[config.mk]
export PLATFORM = ihp-sg13g2
export DESIGN_NAME = unidade_controle_mc
export DESIGN_NICKNAME = d
export VERILOG_FILES = /design/src/rtl/unidade_controle_mc.sv
export SDC_FILE = /design/constraint.sdc
export NUM_CORES = 1
export LEC_CHECK = 0
export ABC_AREA = 1
export BUFFER_PORTS_ARGS = -buffer_cell sg13g2_buf_4
export CAP_MARGIN = 20
export CORE_AREA = 22 22 85 88
export CTS_CLUSTER_SIZE = 4
export DETAILED_ROUTE_END_ITERATION = 7
export DIE_AREA = 0 0 107 110
export PLACE_DENSITY = 0.7
export REMOVE_ABC_BUFFERS = 1
export SLEW_MARGIN = 15
export SYNTH_ARGS = -nofsm -noshare
export SYNTH_HDL_FRONTEND = slang
export SYNTH_SLANG_ARGS = --single-unit
[constraint.sdc]
create_clock -name clk -period 1.8 [get_ports clk]
set_input_delay 0.09 -clock clk [delete_from_list [all_inputs] [get_ports clk]]
set_output_delay 0.09 -clock clk [all_outputs]
set_load 0.02 [all_outputs]
[src/rtl/unidade_controle_mc.sv]
// -----------------------------------------------------------------------------
// unidade_controle_mc
// Multicycle control FSM for the 8-bit CPU. It steps each instruction through
// FETCH / DECODE / EXECUTE / MEM / WRITEBACK. It drives the datapath enables
// and the next-PC select, handshakes with a variable-latency memory, and traps
// into HALT on an illegal opcode or on a memory timeout.
//
// Parameters
//   MEM_TIMEOUT  cycles a memory request may wait for mem_pronto (1..255)
//
// Ports
//   clk         in   system clock, rising edge
//   reset_n     in   asynchronous active-low reset
//   habilita    in   run enable, only looked at in FETCH
//   opcode[3:0] in   IR[7:4], valid from DECODE onward
//   zero        in   ALU zero flag, used in BRANCH
//   mem_pronto  in   memory finishes the current access this cycle
//   EscPC       out  PC write enable
//   FontePC[1:0] out next-PC select: 00 PC+1, 01 branch target, 10 jump target
//   EscIR       out  IR write enable
//   EscReg      out  register file write enable
//   MemParaReg  out  writeback source: 0 ALU, 1 memory data
//   LerMem      out  memory read request
//   EscMem      out  memory write request
//   IouD        out  memory address source: 0 PC, 1 ALU result
//   ALUOp[2:0]  out  000 ADD, 001 SUB, 010 AND, 011 OR
//   parado      out  FSM is in HALT
//   erro        out  sticky trap flag
//   estado[3:0] out  current state code, for debug
//
// state    | meaning
// FETCH    | read instruction at PC, load IR, PC <= PC+1 (code 0)
// DECODE   | pick the instruction path from opcode (code 1)
// EXEC_ALU | ALU performs the register operation (code 2)
// WB_ALU   | ALU result written to the register file (code 3)
// MEM_ADDR | ALU computes the data address (code 4)
// MEM_RD   | data read, waits for mem_pronto (code 5)
// WB_MEM   | memory data written to the register file (code 6)
// MEM_WR   | data write, waits for mem_pronto (code 7)
// BRANCH   | compare and conditionally take the branch target (code 8)
// JUMP     | unconditional PC load from the jump target (code 9)
// HALT     | stopped; only reset_n leaves this state (code 15)
// -----------------------------------------------------------------------------
module unidade_controle_mc #(
  parameter int unsigned MEM_TIMEOUT = 15
) (
  input  logic       clk,
  input  logic       reset_n,
  input  logic       habilita,
  input  logic [3:0] opcode,
  input  logic       zero,
  input  logic       mem_pronto,
  output logic       EscPC,
  output logic [1:0] FontePC,
  output logic       EscIR,
  output logic       EscReg,
  output logic       MemParaReg,
  output logic       LerMem,
  output logic       EscMem,
  output logic       IouD,
  output logic [2:0] ALUOp,
  output logic       parado,
  output logic       erro,
  output logic [3:0] estado
);

  typedef enum logic [3:0] {
    S_FETCH    = 4'd0,
    S_DECODE   = 4'd1,
    S_EXEC_ALU = 4'd2,
    S_WB_ALU   = 4'd3,
    S_MEM_ADDR = 4'd4,
    S_MEM_RD   = 4'd5,
    S_WB_MEM   = 4'd6,
    S_MEM_WR   = 4'd7,
    S_BRANCH   = 4'd8,
    S_JUMP     = 4'd9,
    S_HALT     = 4'd15
  } state_t;

  localparam logic [7:0] TMO = 8'(MEM_TIMEOUT);

  state_t     state_q, state_d;
  logic [7:0] cnt_q, cnt_d;
  logic       erro_q, erro_d;

  logic wait_st;
  logic tmo;

  // A FETCH with habilita low issues no request, so it is not a wait state.
  assign wait_st = ((state_q == S_FETCH) && habilita) ||
                   (state_q == S_MEM_RD) || (state_q == S_MEM_WR);
  // Completion in the same cycle as the limit wins over the trap.
  assign tmo     = wait_st && !mem_pronto && (cnt_q == TMO);

  always_ff @(posedge clk or negedge reset_n) begin
    if (!reset_n) begin
      state_q <= S_FETCH;
      cnt_q   <= '0;
      erro_q  <= 1'b0;
    end else begin
      state_q <= state_d;
      cnt_q   <= cnt_d;
      erro_q  <= erro_d;
    end
  end

  always_comb begin
    state_d = state_q;
    erro_d  = erro_q;
    unique case (state_q)
      S_FETCH: begin
        if (habilita) begin
          if (tmo) begin
            state_d = S_HALT;
            erro_d  = 1'b1;
          end else if (mem_pronto) begin
            state_d = S_DECODE;
          end
        end
      end
      S_DECODE: begin
        unique case (opcode)
          4'b0000:                            state_d = S_FETCH;
          4'b0001, 4'b0010, 4'b0011, 4'b0100: state_d = S_EXEC_ALU;
          4'b0101, 4'b0110:                   state_d = S_MEM_ADDR;
          4'b0111:                            state_d = S_BRANCH;
          4'b1000:                            state_d = S_JUMP;
          4'b1111:                            state_d = S_HALT;
          default: begin
            state_d = S_HALT;
            erro_d  = 1'b1;
          end
        endcase
      end
      S_EXEC_ALU: state_d = S_WB_ALU;
      S_WB_ALU:   state_d = S_FETCH;
      S_MEM_ADDR: state_d = (opcode == 4'b0110) ? S_MEM_WR : S_MEM_RD;
      S_MEM_RD: begin
        if (tmo) begin
          state_d = S_HALT;
          erro_d  = 1'b1;
        end else if (mem_pronto) begin
          state_d = S_WB_MEM;
        end
      end
      S_WB_MEM: state_d = S_FETCH;
      S_MEM_WR: begin
        if (tmo) begin
          state_d = S_HALT;
          erro_d  = 1'b1;
        end else if (mem_pronto) begin
          state_d = S_FETCH;
        end
      end
      S_BRANCH: state_d = S_FETCH;
      S_JUMP:   state_d = S_FETCH;
      S_HALT:   state_d = S_HALT;
      default:  state_d = S_FETCH;
    endcase
  end

  // Wait counter restarts whenever a new state is entered and only runs
  // while an issued request is still outstanding.
  always_comb begin
    cnt_d = cnt_q;
    if (state_d != state_q) begin
      cnt_d = '0;
    end else if ((state_q == S_FETCH) && !habilita) begin
      cnt_d = '0;
    end else if (wait_st && !mem_pronto) begin
      cnt_d = cnt_q + 8'd1;
    end
  end

  always_comb begin
    EscPC      = 1'b0;
    FontePC    = 2'b00;
    EscIR      = 1'b0;
    EscReg     = 1'b0;
    MemParaReg = 1'b0;
    LerMem     = 1'b0;
    EscMem     = 1'b0;
    IouD       = 1'b0;
    ALUOp      = 3'b000;
    parado     = 1'b0;
    unique case (state_q)
      S_FETCH: begin
        if (habilita && !tmo) begin
          LerMem = 1'b1;
          EscIR  = mem_pronto;
          EscPC  = mem_pronto;
        end
      end
      S_EXEC_ALU, S_WB_ALU: begin
        ALUOp  = 3'(opcode - 4'd1);
        EscReg = (state_q == S_WB_ALU);
      end
      S_MEM_RD: begin
        if (!tmo) begin
          LerMem = 1'b1;
          IouD   = 1'b1;
        end
      end
      S_WB_MEM: begin
        EscReg     = 1'b1;
        MemParaReg = 1'b1;
      end
      S_MEM_WR: begin
        if (!tmo) begin
          EscMem = 1'b1;
          IouD   = 1'b1;
        end
      end
      S_BRANCH: begin
        ALUOp   = 3'b001;
        EscPC   = zero;
        FontePC = 2'b01;
      end
      S_JUMP: begin
        EscPC   = 1'b1;
        FontePC = 2'b10;
      end
      S_HALT:  parado = 1'b1;
      default: ;
    endcase
  end

  assign erro   = erro_q;
  assign estado = state_q;

endmodule

After elaboration in Yosys (flattened, before gate mapping)
Index checks and enable logic that the tools add are counted.

$add $sub $neg: 2. Multiply operators: 0. Div/mod/pow operators: 0. Magnitude comparators: 0. Equality and inequality tests: 23. Shift-type cells: 0. Multiplexer cells: 30. Bitwise operators: 0. Reductions and logical operators: 20.

Operator list (number): 4-bit by 3-bit equality test with 1-bit output, second input constant (8); 4-bit two-way mux (7); 4-bit one-hot mux with 7 select lines (1); 8-bit two-way mux (3); 4-bit equality test, second input constant (5); 4-bit one-hot mux with 5 select lines (1); 4-bit by 2-bit equality test with 1-bit output, second input constant (4); 1-bit two-way mux (11); 10-bit OR reduction (1); 8-bit by 1-bit adder with 8-bit output, second input constant (1); 4-bit by 1-bit equality test with 1-bit output, second input constant (2); 8-bit by 4-bit equality test with 1-bit output, second input constant (1); 4-bit logical NOT (2); 1-bit one-hot mux with 3 select lines (2); 3-bit one-hot mux with 2 select lines (1); 3-bit nonzero test (2); 2-bit OR reduction (3); 1-bit logical AND (5); 2-bit inequality test, second input constant (2); 4-bit inequality test (1); 1-bit one-hot mux with 2 select lines (2); 2-bit one-hot mux with 2 select lines (1); 4-bit OR reduction (1); 1-bit logical NOT (3); 4 further kinds (5).

Flip-flop bits (word level): 13. Bits in latches: 0. Memory bits (writable): 0. Bits in read-only memories: 0. Memories kept: 0.

Depth between registers and ports, before layout
Gate-level depths: netlist of the first run.

Depth in word-level cells: 11. Depth in mapped cells: 12.

Least setup slack after synthesis of the first run
No wires, ideal clock.

Path kind: register to register. Start: reg state_q[0] (netlist: estado[0]). End: reg cnt_q[7]. Setup time: 0.131 ns. Arrival time: 1.070 ns. Path slack: 0.598 ns. Stages on the path, launching flop included: 12. Buffers on the path: 1. Cell sequence: dfrbpq_1 > buf_8 > inv_4 > nor3_2 > nand2_2 > inv_1 > nor2_2 > nand2_1 > nor2_1 > nand2_1 > xnor2_1 > nor3_1.

Cells in the longest elaborated chain, start to end: 11. Elaborated cells between the ends (all ways): 25. Classes of those cells: 7 x eq/ne; 10 x mux; 8 x reduce/logical.

RTL lines: start, declared (line 83) `state_t state_q, state_d;`; start signal, assigned (line 102) `state_q <= state_d;`; 4-bit logical NOT (line 91, 111, 169); 1-bit logical AND (line 91) `assign wait_st = ((state_q == S_FETCH) && habilita) ||`; 1-bit logical OR (line 91); 1-bit logical OR (line 92) `(state_q == S_MEM_RD) || (state_q == S_MEM_WR);`; 1-bit logical AND (line 94, 171); 1-bit logical AND (line 94) `assign tmo = wait_st && !mem_pronto && (cnt_q == TMO);`; 4-bit two-way mux (line 114) `if (tmo) begin`; 4-bit two-way mux (line 113) `if (habilita) begin`; 4-bit one-hot mux with 7 select lines (line 111) `unique case (state_q)`; 4-bit inequality test (line 167) `if (state_d != state_q) begin`; 3-bit nonzero test (no line) or 8-bit two-way mux (tied branches); end signal, assigned (line 103) `cnt_q <= cnt_d;`; end, declared (line 84) `logic [7:0] cnt_q, cnt_d;`.

Parallel ways exist; a longest one is shown, timed or not. A chain may end at the register's enable or synchronous reset.

Worst setup path in the final report of the first run
Start: reg state_q[0] (netlist: estado[0]). End: reg cnt_q[5].

Same word-level chain as after synthesis.

==> metrics.cfg, run 1 <==
[run_status]
status=complete, no violations

[logic_synthesis]
ys_ff_latch=13
syn_inst=144
ys_types=22
synth_area_leaders=dfrbpq_1 (36%), nand2_1 (13%), nor3_1 (6.6%), nand3_1 (6.1%), inv_1 (4.9%)
ys_warn_count=1
synth.largest_area_cell=dfrbpq_1
synthTopCellsByCount=nand2_1 (32), inv_1 (16), dfrbpq_1 (13), nor3_1 (13)
synth_area_um2=1790
synth_top_area_share_pct=35.5
synth.most_common_cell=nand2_1
synth_seq_area_share_pct=35.5
synth_area_per_cell_um2=12.4
synth_flop_cell=dfrbpq_1

[clock_network]
clk_pin_slew_ns=0.07
cts_tree=done
clockRootBuffer=buf_2
cts.sinks=13
cts_buffers=3
ctsResizeCount=0
cts.htree.levels=1
cts.path.max_buffers=2
holdBufCountCts=0
cts_setup_buffers=0
clk_latency_ns=0.17

[setup_path]
slowest_stage=nand3_1
crit_family=simple AND/OR/NAND/NOR gates
reg2reg_depth=9
r2r_setup_slack_ns=0.38
regToRegStartpoint=estado[0]
crit_buf_inv=1
cp.required_ns=1.84
cp-start-kind=flip-flop
reg2reg_to=cnt_q[5]
critical_path_class=flip-flop to flip-flop
max_stage_delay_ns=0.26
worst_ep_arrival_time_ns=1.46
cp_cell_sequence=buf_1 > nand3_1 > nor3_2 > nor2_1 > nand3_1 > nand2_2 > nor2_2 > nand2_2 > nor3_1
endpoint_kind=flip-flop
path_max_fanout=8

[grt]
grt_usage_pct=4.43
grt-ovfl-total=0
grt_max_degree=9
grt_pass1_vias=1001
grt_pass1_wl_um=5950
antenna_found_initial=0

[finish]
final_area_um2=2200
drive_above_1_share_pct=26.7
n_antenna_cell=0
area_delta_synth_final_pct=22.8
nets=186

[drt]
firstDrtPassIters=4
vias_per_cell=5.61
post_drt_wl_per_cell_um=20.7
routed_wl_um=3640
drc=0
drt_iter0_drc=50
ant_nets=0
vias=988

[power_and_ir_drop]
p_per_area_nw_per_um2=571
p_leak_nw=125
ir_drop_mv=7.29

[floorplan]
die_w_um=107
ios=27
taps=0
die_y_um=110
coreArea_um2=4040
start_util_pct=44.4
die_area_um2=11800
rows=17

[timing]
max_freq_mhz=705
skew_ns=0.00363
tns_ns=0
holdWs_ns=0.127
drv_fanout=0
setup_violations=0
hold_viol_final=0
grt_setup_unrepaired=false
fin_crit_sh_pct=78.8
finalMaxSlewViolations=0
tightest_slew_ns=0.229
slew_headroom_pct=90.8
period_minus_slack_ns=1.42

[placed_design]
dpl-instance-area_um2=2170
numPortBuffers=26
gp_congestion=0.489
dpl.hpwl_um=3030

[run]
drv_cap=0

[worst_hold_path]
hold_path_class=input port to async pin

## layer usage
metal	up-vias	global-route usage (%)	wire length [um]
Metal5	-	0	0
Metal4	0	0	12
Metal3	2	6.59	1670
Metal2	448	11.7	1960
Metal1	538	-	-
## cell families (layout without fill, tap and decap cells)
group                  count (synthesis)  in the layout  synth area share [%]
AO/OA/AOI/OAI                         13             13                  6.78
XOR/XNOR                               7              7                  5.67
buffers and inverters                 20             52                  7.79
flip-flops                            13             13                  35.5
AND/OR/NAND/NOR                       91             91                  44.2
## worst reg2reg max path, stage delays in order, from the launching register on
cell and delay (ns):
dfrbpq_1 0.23, buf_1 0.19, nand3_1 0.26, nor3_2 0.13, nor2_1 0.08, nand3_1 0.05, nand2_2 0.05, nor2_2 0.07
nand2_2 0.12, nor3_1 0.11
## worst max path at each step
| stage | start | end | slack (ns) | depth (start not counted) |
|---|---|---|---|---|
| 2_1_floorplan | estado[0] | cnt_q[7] | 0.59 | 10 |
| 3_3_place_gp | estado[2] | cnt_q[6] | 0.44 | 10 |
| 3_5_place_dp | estado[0] | cnt_q[5] | 0.41 | 9 |
| 4_1_cts | estado[0] | cnt_q[5] | 0.37 | 9 |
| 5_1_grt | estado[0] | cnt_q[6] | 0.21 | 9 |
| 6_report | estado[0] | cnt_q[5] | 0.38 | 9 |
## final cells by class
type	instances	area, um2
Clock buffer	3	27.2
Clock inverter	1	5.44
Fill cell	246	1840
Inverter	19	116
Sequential cell	13	637
Multi-Input combinational cell	111	1020
Timing Repair Buffer	29	399
## cell usage in the layout, fill, tap and decap left out, drive strengths merged
cell type	Yosys	final
xor2	1	1
nand3	12	12
nor2	18	18
buf	1	32
a21oi	7	7
a21o	1	1
nand2	39	39
dfrbpq	13	13
o21ai	5	5
nand2b	2	2
and2	1	1
nand4	2	2
or4	1	1
nor3	15	15
nor2b	1	1
inv	19	20
xnor2	6	6
## sequential cells by signal (all words and copies together) (netlist names)
register,cells
estado,4
cnt_q,8
erro,1
## stage by stage
stage	std cells	util, %	total power [W]	worst slack [ns]
3_5_place_dp	172	53.7	0.00118	0.414
2_1_floorplan	143	-	0.000931	0.586
6_report	176	54.5	0.00126	0.381
3_3_place_gp	172	53.7	0.00117	0.436
5_1_grt	176	54.5	0.00134	0.211
4_1_cts	176	54.5	0.00126	0.374
## report_power, final
group | internal, W | total, W | switching, W
Combinational | 0.000250 | 0.000637 | 0.000387
Clock | 0.0000351 | 0.0000895 | 0.0000543
Sequential | 0.000479 | 0.000531 | 0.0000519
Note: power is estimated with default switching activity, not from simulation.
==> run 2: changes to the inputs <==
--- a/config.mk
+++ b/config.mk
@@ -12,7 +12,7 @@
 export CTS_CLUSTER_SIZE = 4
 export DETAILED_ROUTE_END_ITERATION = 7
 export DIE_AREA = 0 0 107 110
-export PLACE_DENSITY = 0.7
+export PLACE_DENSITY = 0.73
 export REMOVE_ABC_BUFFERS = 1
 export SLEW_MARGIN = 15
 export SYNTH_ARGS = -nofsm -noshare
==> constraint.sdc (replaced) <==
create_clock -name clk -period 1.2 [get_ports clk]
set_input_delay 0.06 -clock clk [delete_from_list [all_inputs] [get_ports clk]]
set_output_delay 0.06 -clock clk [all_outputs]
set_load 0.02 [all_outputs]
==> metrics.cfg, run 2 (synthesis gave the netlist of run 1 again) <==
[timing]
period_minus_slack_ns=1.27  ; -0.150 ns
hold_viol_final=0  ; unchanged
finalMaxSlewViolations=0  ; unchanged
setup_violations=8  ; +8
fin_crit_sh_pct=106  ; +27 points
drv_fanout=0  ; unchanged
max_freq_mhz=788  ; +12%
tns_ns=-0.470  ; -0.470 ns
grt_setup_unrepaired=true
slew_headroom_pct=91.1  ; +0.25 points
tightest_slew_ns=0.223  ; -0.00616 ns
setup_ws_ns=-0.0691  ; -0.450 ns
skew_ns=0.00599  ; +0.00235 ns

[setup_path]
cp-start-kind=flip-flop
slowest_stage=dfrbpq_2
path_max_fanout=8  ; unchanged
max_stage_delay_ns=0.23  ; -0.03 ns
cp.required_ns=1.25  ; -0.59 ns
crit_family=simple AND/OR/NAND/NOR gates
worst_ep_arrival_time_ns=1.32  ; -0.14 ns
crit_buf_inv=2  ; +1
endpoint_kind=flip-flop
cp_cell_sequence=nor2_2 > buf_2 > nand2_1 > nor3_2 > nand2_2 > nand3_1 > a21oi_2 > nand2_2 > nor2_2 > buf_8 > nor3_2
critical_path_class=flip-flop to flip-flop

[finish]
area_delta_synth_final_pct=47.3
largest_reg_flops=8  ; unchanged
instances_no_fill=214  ; +22%
nets=224  ; +20%
top_register=cnt_q
drive_above_1_share_pct=36.4  ; +9.7 points
n_antenna_cell=0  ; unchanged
final_common_cell=buf_1
layout_common_cells=buf_1 (34), buf_4 (27), nand2_1 (26), inv_1 (17), nand2_2 (13)

[drt]
routed_wl_um=4500  ; +24%
firstDrtPassIters=4  ; unchanged
drc=0  ; unchanged
vias_per_cell=5.57  ; -0.86%
ant_nets=0  ; unchanged
vias=1191  ; +21%
drt_iter0_drc=52  ; +4.0%
post_drt_wl_per_cell_um=21.0  ; +1.6%

[power_and_ir_drop]
p_comb_share_pct=60.6  ; +9.9 points
ir_drop_mv=10.4  ; +42%
power_frac_seq_pct=33.4  ; -8.8 points
internal_power_w=0.00139  ; +83%
p_leak_nw=106  ; -15%
pwr-share-clk_pct=6.0  ; -1.1 points
switchingPower_w=0.000942  ; +91%
swShare_pct=40.3  ; +1.1 points
p_per_area_nw_per_um2=885  ; +55%

[grt]
grt_pass1_vias=1169  ; +17%
grt_usage_pct=5.31  ; +0.88 points
grt-ovfl-total=0  ; unchanged
grt_max_degree=9  ; unchanged
grt_pass1_wl_um=7010  ; +18%
antenna_found_initial=0  ; unchanged

[placed_design]
placed_cells=196  ; +14%
gp_congestion=0.489  ; +0.10%
numPortBuffers=26  ; unchanged
dpl.hpwl_um=3460  ; +14%

[floorplan]
ios=27  ; unchanged
die_w_um=107  ; unchanged
coreArea_um2=4040  ; unchanged
start_util_pct=44.4  ; unchanged
rows=17  ; unchanged
die_area_um2=11800  ; unchanged
die_y_um=110  ; unchanged
taps=0  ; unchanged

[run]
drv_cap=0  ; unchanged

[clock_network]
clk_pin_slew_ns=0.07  ; about the same
clk_latency_ns=0.18  ; about the same
cts.htree.levels=1  ; unchanged
cts.path.max_buffers=2  ; unchanged
cts_tree=done
cts_buffers=3  ; unchanged
cts.sinks=13  ; unchanged
clockRootBuffer=buf_2

[worst_hold_path]
hold_path_class=input port to async pin

[run_status]
status=finished with violations
violations=negative setup slack

run 2: cell types whose count changed in the layout (fill, tap and decap cells not counted), moves of 6 or more:
cell,change
nor3_1,-9
nor3_2,+9
nand2_2,+6
nand2_1,-6
buf_1,+31
run 2: path summary, 6_finish.rpt:
kind | start | slack (ns) | cells after the start | to
min in group clk | mem_pronto | 0.22 | 5 | estado[1]
hold reg to reg | erro | 0.31 | 1 | erro
max in group asynchronous | reset_n | 0.83 | 2 | estado[2]
setup reg to reg | estado[3] | -0.07 | 11 | cnt_q[6]
hold / removal | reset_n | 0.08 | 1 | cnt_q[5]
setup / recovery | estado[3] | -0.07 | 11 | cnt_q[6]
run 2: power by group through the flow:
stage,Sequential [W],Combinational (W),Clock [W]
floorplan,0.000842,0.000555,0
global placement,0.000780,0.00108,0
detailed placement,0.000783,0.00110,0
CTS,0.000774,0.00129,0.000143
global route,0.000786,0.00155,0.000159
finish,0.000781,0.00142,0.000140
run 2: layer usage:
metal	up-vias	GRT usage, %	wire length, um
Metal5	-	0	0
Metal4	0	0	136
Metal3	28	7.64	1890
Metal2	545	14.3	2470
Metal1	618	-	-
run 2: area by class of cell:
cell class | instances | area [um2]
flip-flops and latches | 13 | 642
repair buffers | 67 | 722
clock buffers | 3 | 27.2
inverters | 19 | 116
fillers | 214 | 1400
clock inverters | 1 | 5.44
multi-input cells | 111 | 1130
run 2: worst reg2reg max path, stage delays in order, from the launching register on:
cell and delay (ns):
dfrbpq_2 0.23, nor2_2 0.08, buf_2 0.10, nand2_1 0.07, nor3_2 0.14, nand2_2 0.09
nand3_1 0.11, a21oi_2 0.05, nand2_2 0.04, nor2_2 0.04, buf_8 0.09, nor3_2 0.09
run 2: what timing repair did:
item	4_1_cts	5_1_grt
endpoints found under the setup margin	9	13
setup buffers	8	6
pin swaps	6	7
hold buffers	0	0
gates resized for setup	14	13
run 2: through the flow:
| stage | setup slack [ns] | util, % | hold WS, ns | cell area [um2] | total power [W] |
|---|---|---|---|---|---|
| 3_3_place_gp | -0.0439 | 58.0 | 0.262 | 2340 | 0.00186 |
| 2_1_floorplan | -0.0136 | - | 0.157 | 1770 | 0.00140 |
| 3_5_place_dp | -0.0728 | 58.0 | 0.265 | 2340 | 0.00188 |
| 4_1_cts | -0.00745 | 62.8 | 0.0840 | 2540 | 0.00220 |
| 5_1_grt | -0.130 | 65.3 | 0.0662 | 2640 | 0.00249 |
| 6_report | -0.0691 | 65.3 | 0.0830 | 2640 | 0.00234 |
==> run 3: changes to the inputs <==
--- a/config.mk
+++ b/config.mk
@@ -12,7 +12,7 @@
 export CTS_CLUSTER_SIZE = 4
 export DETAILED_ROUTE_END_ITERATION = 7
 export DIE_AREA = 0 0 107 110
-export PLACE_DENSITY = 0.73
+export PLACE_DENSITY = 0.7
 export REMOVE_ABC_BUFFERS = 1
 export SLEW_MARGIN = 15
 export SYNTH_ARGS = -nofsm -noshare
==> constraint.sdc (replaced) <==
create_clock -name clk -period 1.59 [get_ports clk]
set_input_delay 0.0795 -clock clk [delete_from_list [all_inputs] [get_ports clk]]
set_output_delay 0.0795 -clock clk [all_outputs]
set_load 0.02 [all_outputs]
==> metrics.cfg, run 3 (synthesis gave the netlist of run 1 again) <==
[run_status]
status=complete, no violations

[power_and_ir_drop]
ir_drop_mv=5.74  ; -45%
p_per_area_nw_per_um2=653  ; -26%
p_leak_nw=124  ; +17%

[drt]
routed_wl_um=3810  ; -15%
wl_metal4_um=48  ; -65%
drt_iter0_drc=90  ; +73%
post_drt_wl_per_cell_um=21.7  ; +3.1%
firstDrtPassIters=4  ; unchanged
drc=0  ; unchanged
wl_metal3_um=1680  ; -11%
drt-metal2-wl_um=2090  ; -15%
ant_nets=0  ; unchanged
vias_per_cell=5.76  ; +3.5%
vias=1014  ; -15%

[setup_path]
path_max_fanout=8  ; unchanged
critical_path_class=flip-flop to flip-flop
cp-start-kind=flip-flop
worst_ep_arrival_time_ns=1.42  ; +0.10 ns
regToRegStartpoint=estado[2]
endpoint_kind=flip-flop
worstSetupStartpoint=estado[2]
cp.required_ns=1.63  ; +0.38 ns
cp_cell_sequence=nor2_2 > nand3_1 > nor3_2 > nor2_1 > nand3_1 > nand2_2 > nor2_2 > nand2_2 > nor3_1
slowest_stage=dfrbpq_1
max_stage_delay_ns=0.26  ; +0.03 ns

[finish]
instances_no_fill=176  ; -18%
n_antenna_cell=0  ; unchanged
nets=186  ; -17%
drive_above_1_share_pct=26.7  ; -9.7 points
fillCellCount=255  ; +19%
layout_common_cells=nand2_1 (32), buf_4 (26), inv_1 (17), nor3_1 (13), dfrbpq_1 (13)
largest_reg_flops=8  ; unchanged
utilization_pct=54.5  ; -11 points
final_common_cell=nand2_1
area_delta_synth_final_pct=22.8
top_register=cnt_q

[clock_network]
cts.sinks=13  ; unchanged
ctsResizeCount=0  ; -14
cts_setup_buffers=0  ; -8
clk_pin_slew_ns=0.07  ; about the same
clockRootBuffer=buf_2
cts_tree=done
cts.path.max_buffers=2  ; unchanged
cts_buffers=3  ; unchanged
clk_latency_ns=0.17  ; about the same
cts.htree.levels=1  ; unchanged
holdBufCountCts=0  ; unchanged

[worst_hold_path]
hold_path_class=input port to async pin

[timing]
holdWs_ns=0.107  ; +0.0236 ns
slew_headroom_pct=90.6  ; -0.50 points
grt_setup_unrepaired=false
max_freq_mhz=723  ; -8.2%
setup_violations=0  ; -8
tns_ns=0  ; +0.470 ns
tightest_slew_ns=0.236  ; +0.0125 ns
drv_fanout=0  ; unchanged
skew_ns=0.00583  ; -0.000159 ns
hold_viol_final=0  ; unchanged
finalMaxSlewViolations=0  ; unchanged
period_minus_slack_ns=1.38  ; +0.113 ns
setup_ws_ns=0.207  ; +0.277 ns
fin_crit_sh_pct=87.0  ; -19 points

[placed_design]
placed_cells=172  ; -12%
dpl.hpwl_um=3270  ; -5.4%
gp_congestion=0.488  ; -0.27%
post-place-ws_ns=0.237  ; +0.310 ns
numPortBuffers=26  ; unchanged

[grt]
grt_pass1_wl_um=6240  ; -11%
grt-ovfl-total=0  ; unchanged
grt_max_degree=9  ; unchanged
grt_usage_pct=4.71  ; -0.60 points
antenna_found_initial=0  ; unchanged
grt_pass1_vias=1064  ; -9.0%

[floorplan]
taps=0  ; unchanged
die_y_um=110  ; unchanged
die_w_um=107  ; unchanged
start_util_pct=44.4  ; unchanged
rows=17  ; unchanged
coreArea_um2=4040  ; unchanged
die_area_um2=11800  ; unchanged
ios=27  ; unchanged

[run]
drv_cap=0  ; unchanged

==> run 3: changes by cell type in the layout (fill, tap and decap cells not counted), moves of 5 or more <==
cell     delta
buf_1      -31
nor3_1      +9
nor3_2      -9
nand2_1     +6
nand2_2     -6
nor2_1      +5
nor2_2      -5
==> run 3: area by class of cell <==
class | count | area [um2] | area share, %
multi-input cells | 111 | 1020 | 46.2
flip-flops and latches | 13 | 637 | 28.9
repair buffers | 29 | 399 | 18.1
inverters | 19 | 116 | 5.28
clock buffers | 3 | 27.2 | 1.24
clock inverters | 1 | 5.44 | 0.247
==> run 3: per-layer routing <==
metal,global-route usage (%),up-vias,part of all wire (%)
Metal1,-,541,-
Metal2,12.7,464,55
Metal3,6.82,9,44
Metal4,0,0,1.3
Metal5,0,-,0
==> run 3: final timing paths <==
check / to / slack [ns] / cells after the start
setup reg to reg: cnt_q[5] / 0.21 / 9
setup / recovery: cnt_q[5] / 0.21 / 9
hold / removal: cnt_q[5] / 0.11 / 1
max in group asynchronous: cnt_q[4] / 1.19 / 2
min in group clk: estado[1] / 0.24 / 5
hold reg to reg: erro / 0.31 / 1
==> run 3: report_power, final <==
part           internal [W]  switching, W
clock network     0.0000398     0.0000645
registers          0.000542     0.0000668
logic              0.000283      0.000441
==> run 3: critical path, delay by kind of cell (launching register included) <==
family | cells | cell delay [ns]
AND/OR/NAND/NOR | 9 | 0.99
flip-flops | 1 | 0.26
==> run 3: metrics by stage <==
| step | instance area, um2 | total power, W |
|---|---|---|
| 2_1_floorplan | 1770 | 0.00105 |
| 3_3_place_gp | 2170 | 0.00133 |
| 3_5_place_dp | 2170 | 0.00134 |
| 4_1_cts | 2200 | 0.00145 |
| 5_1_grt | 2200 | 0.00154 |
| 6_report | 2200 | 0.00144 |
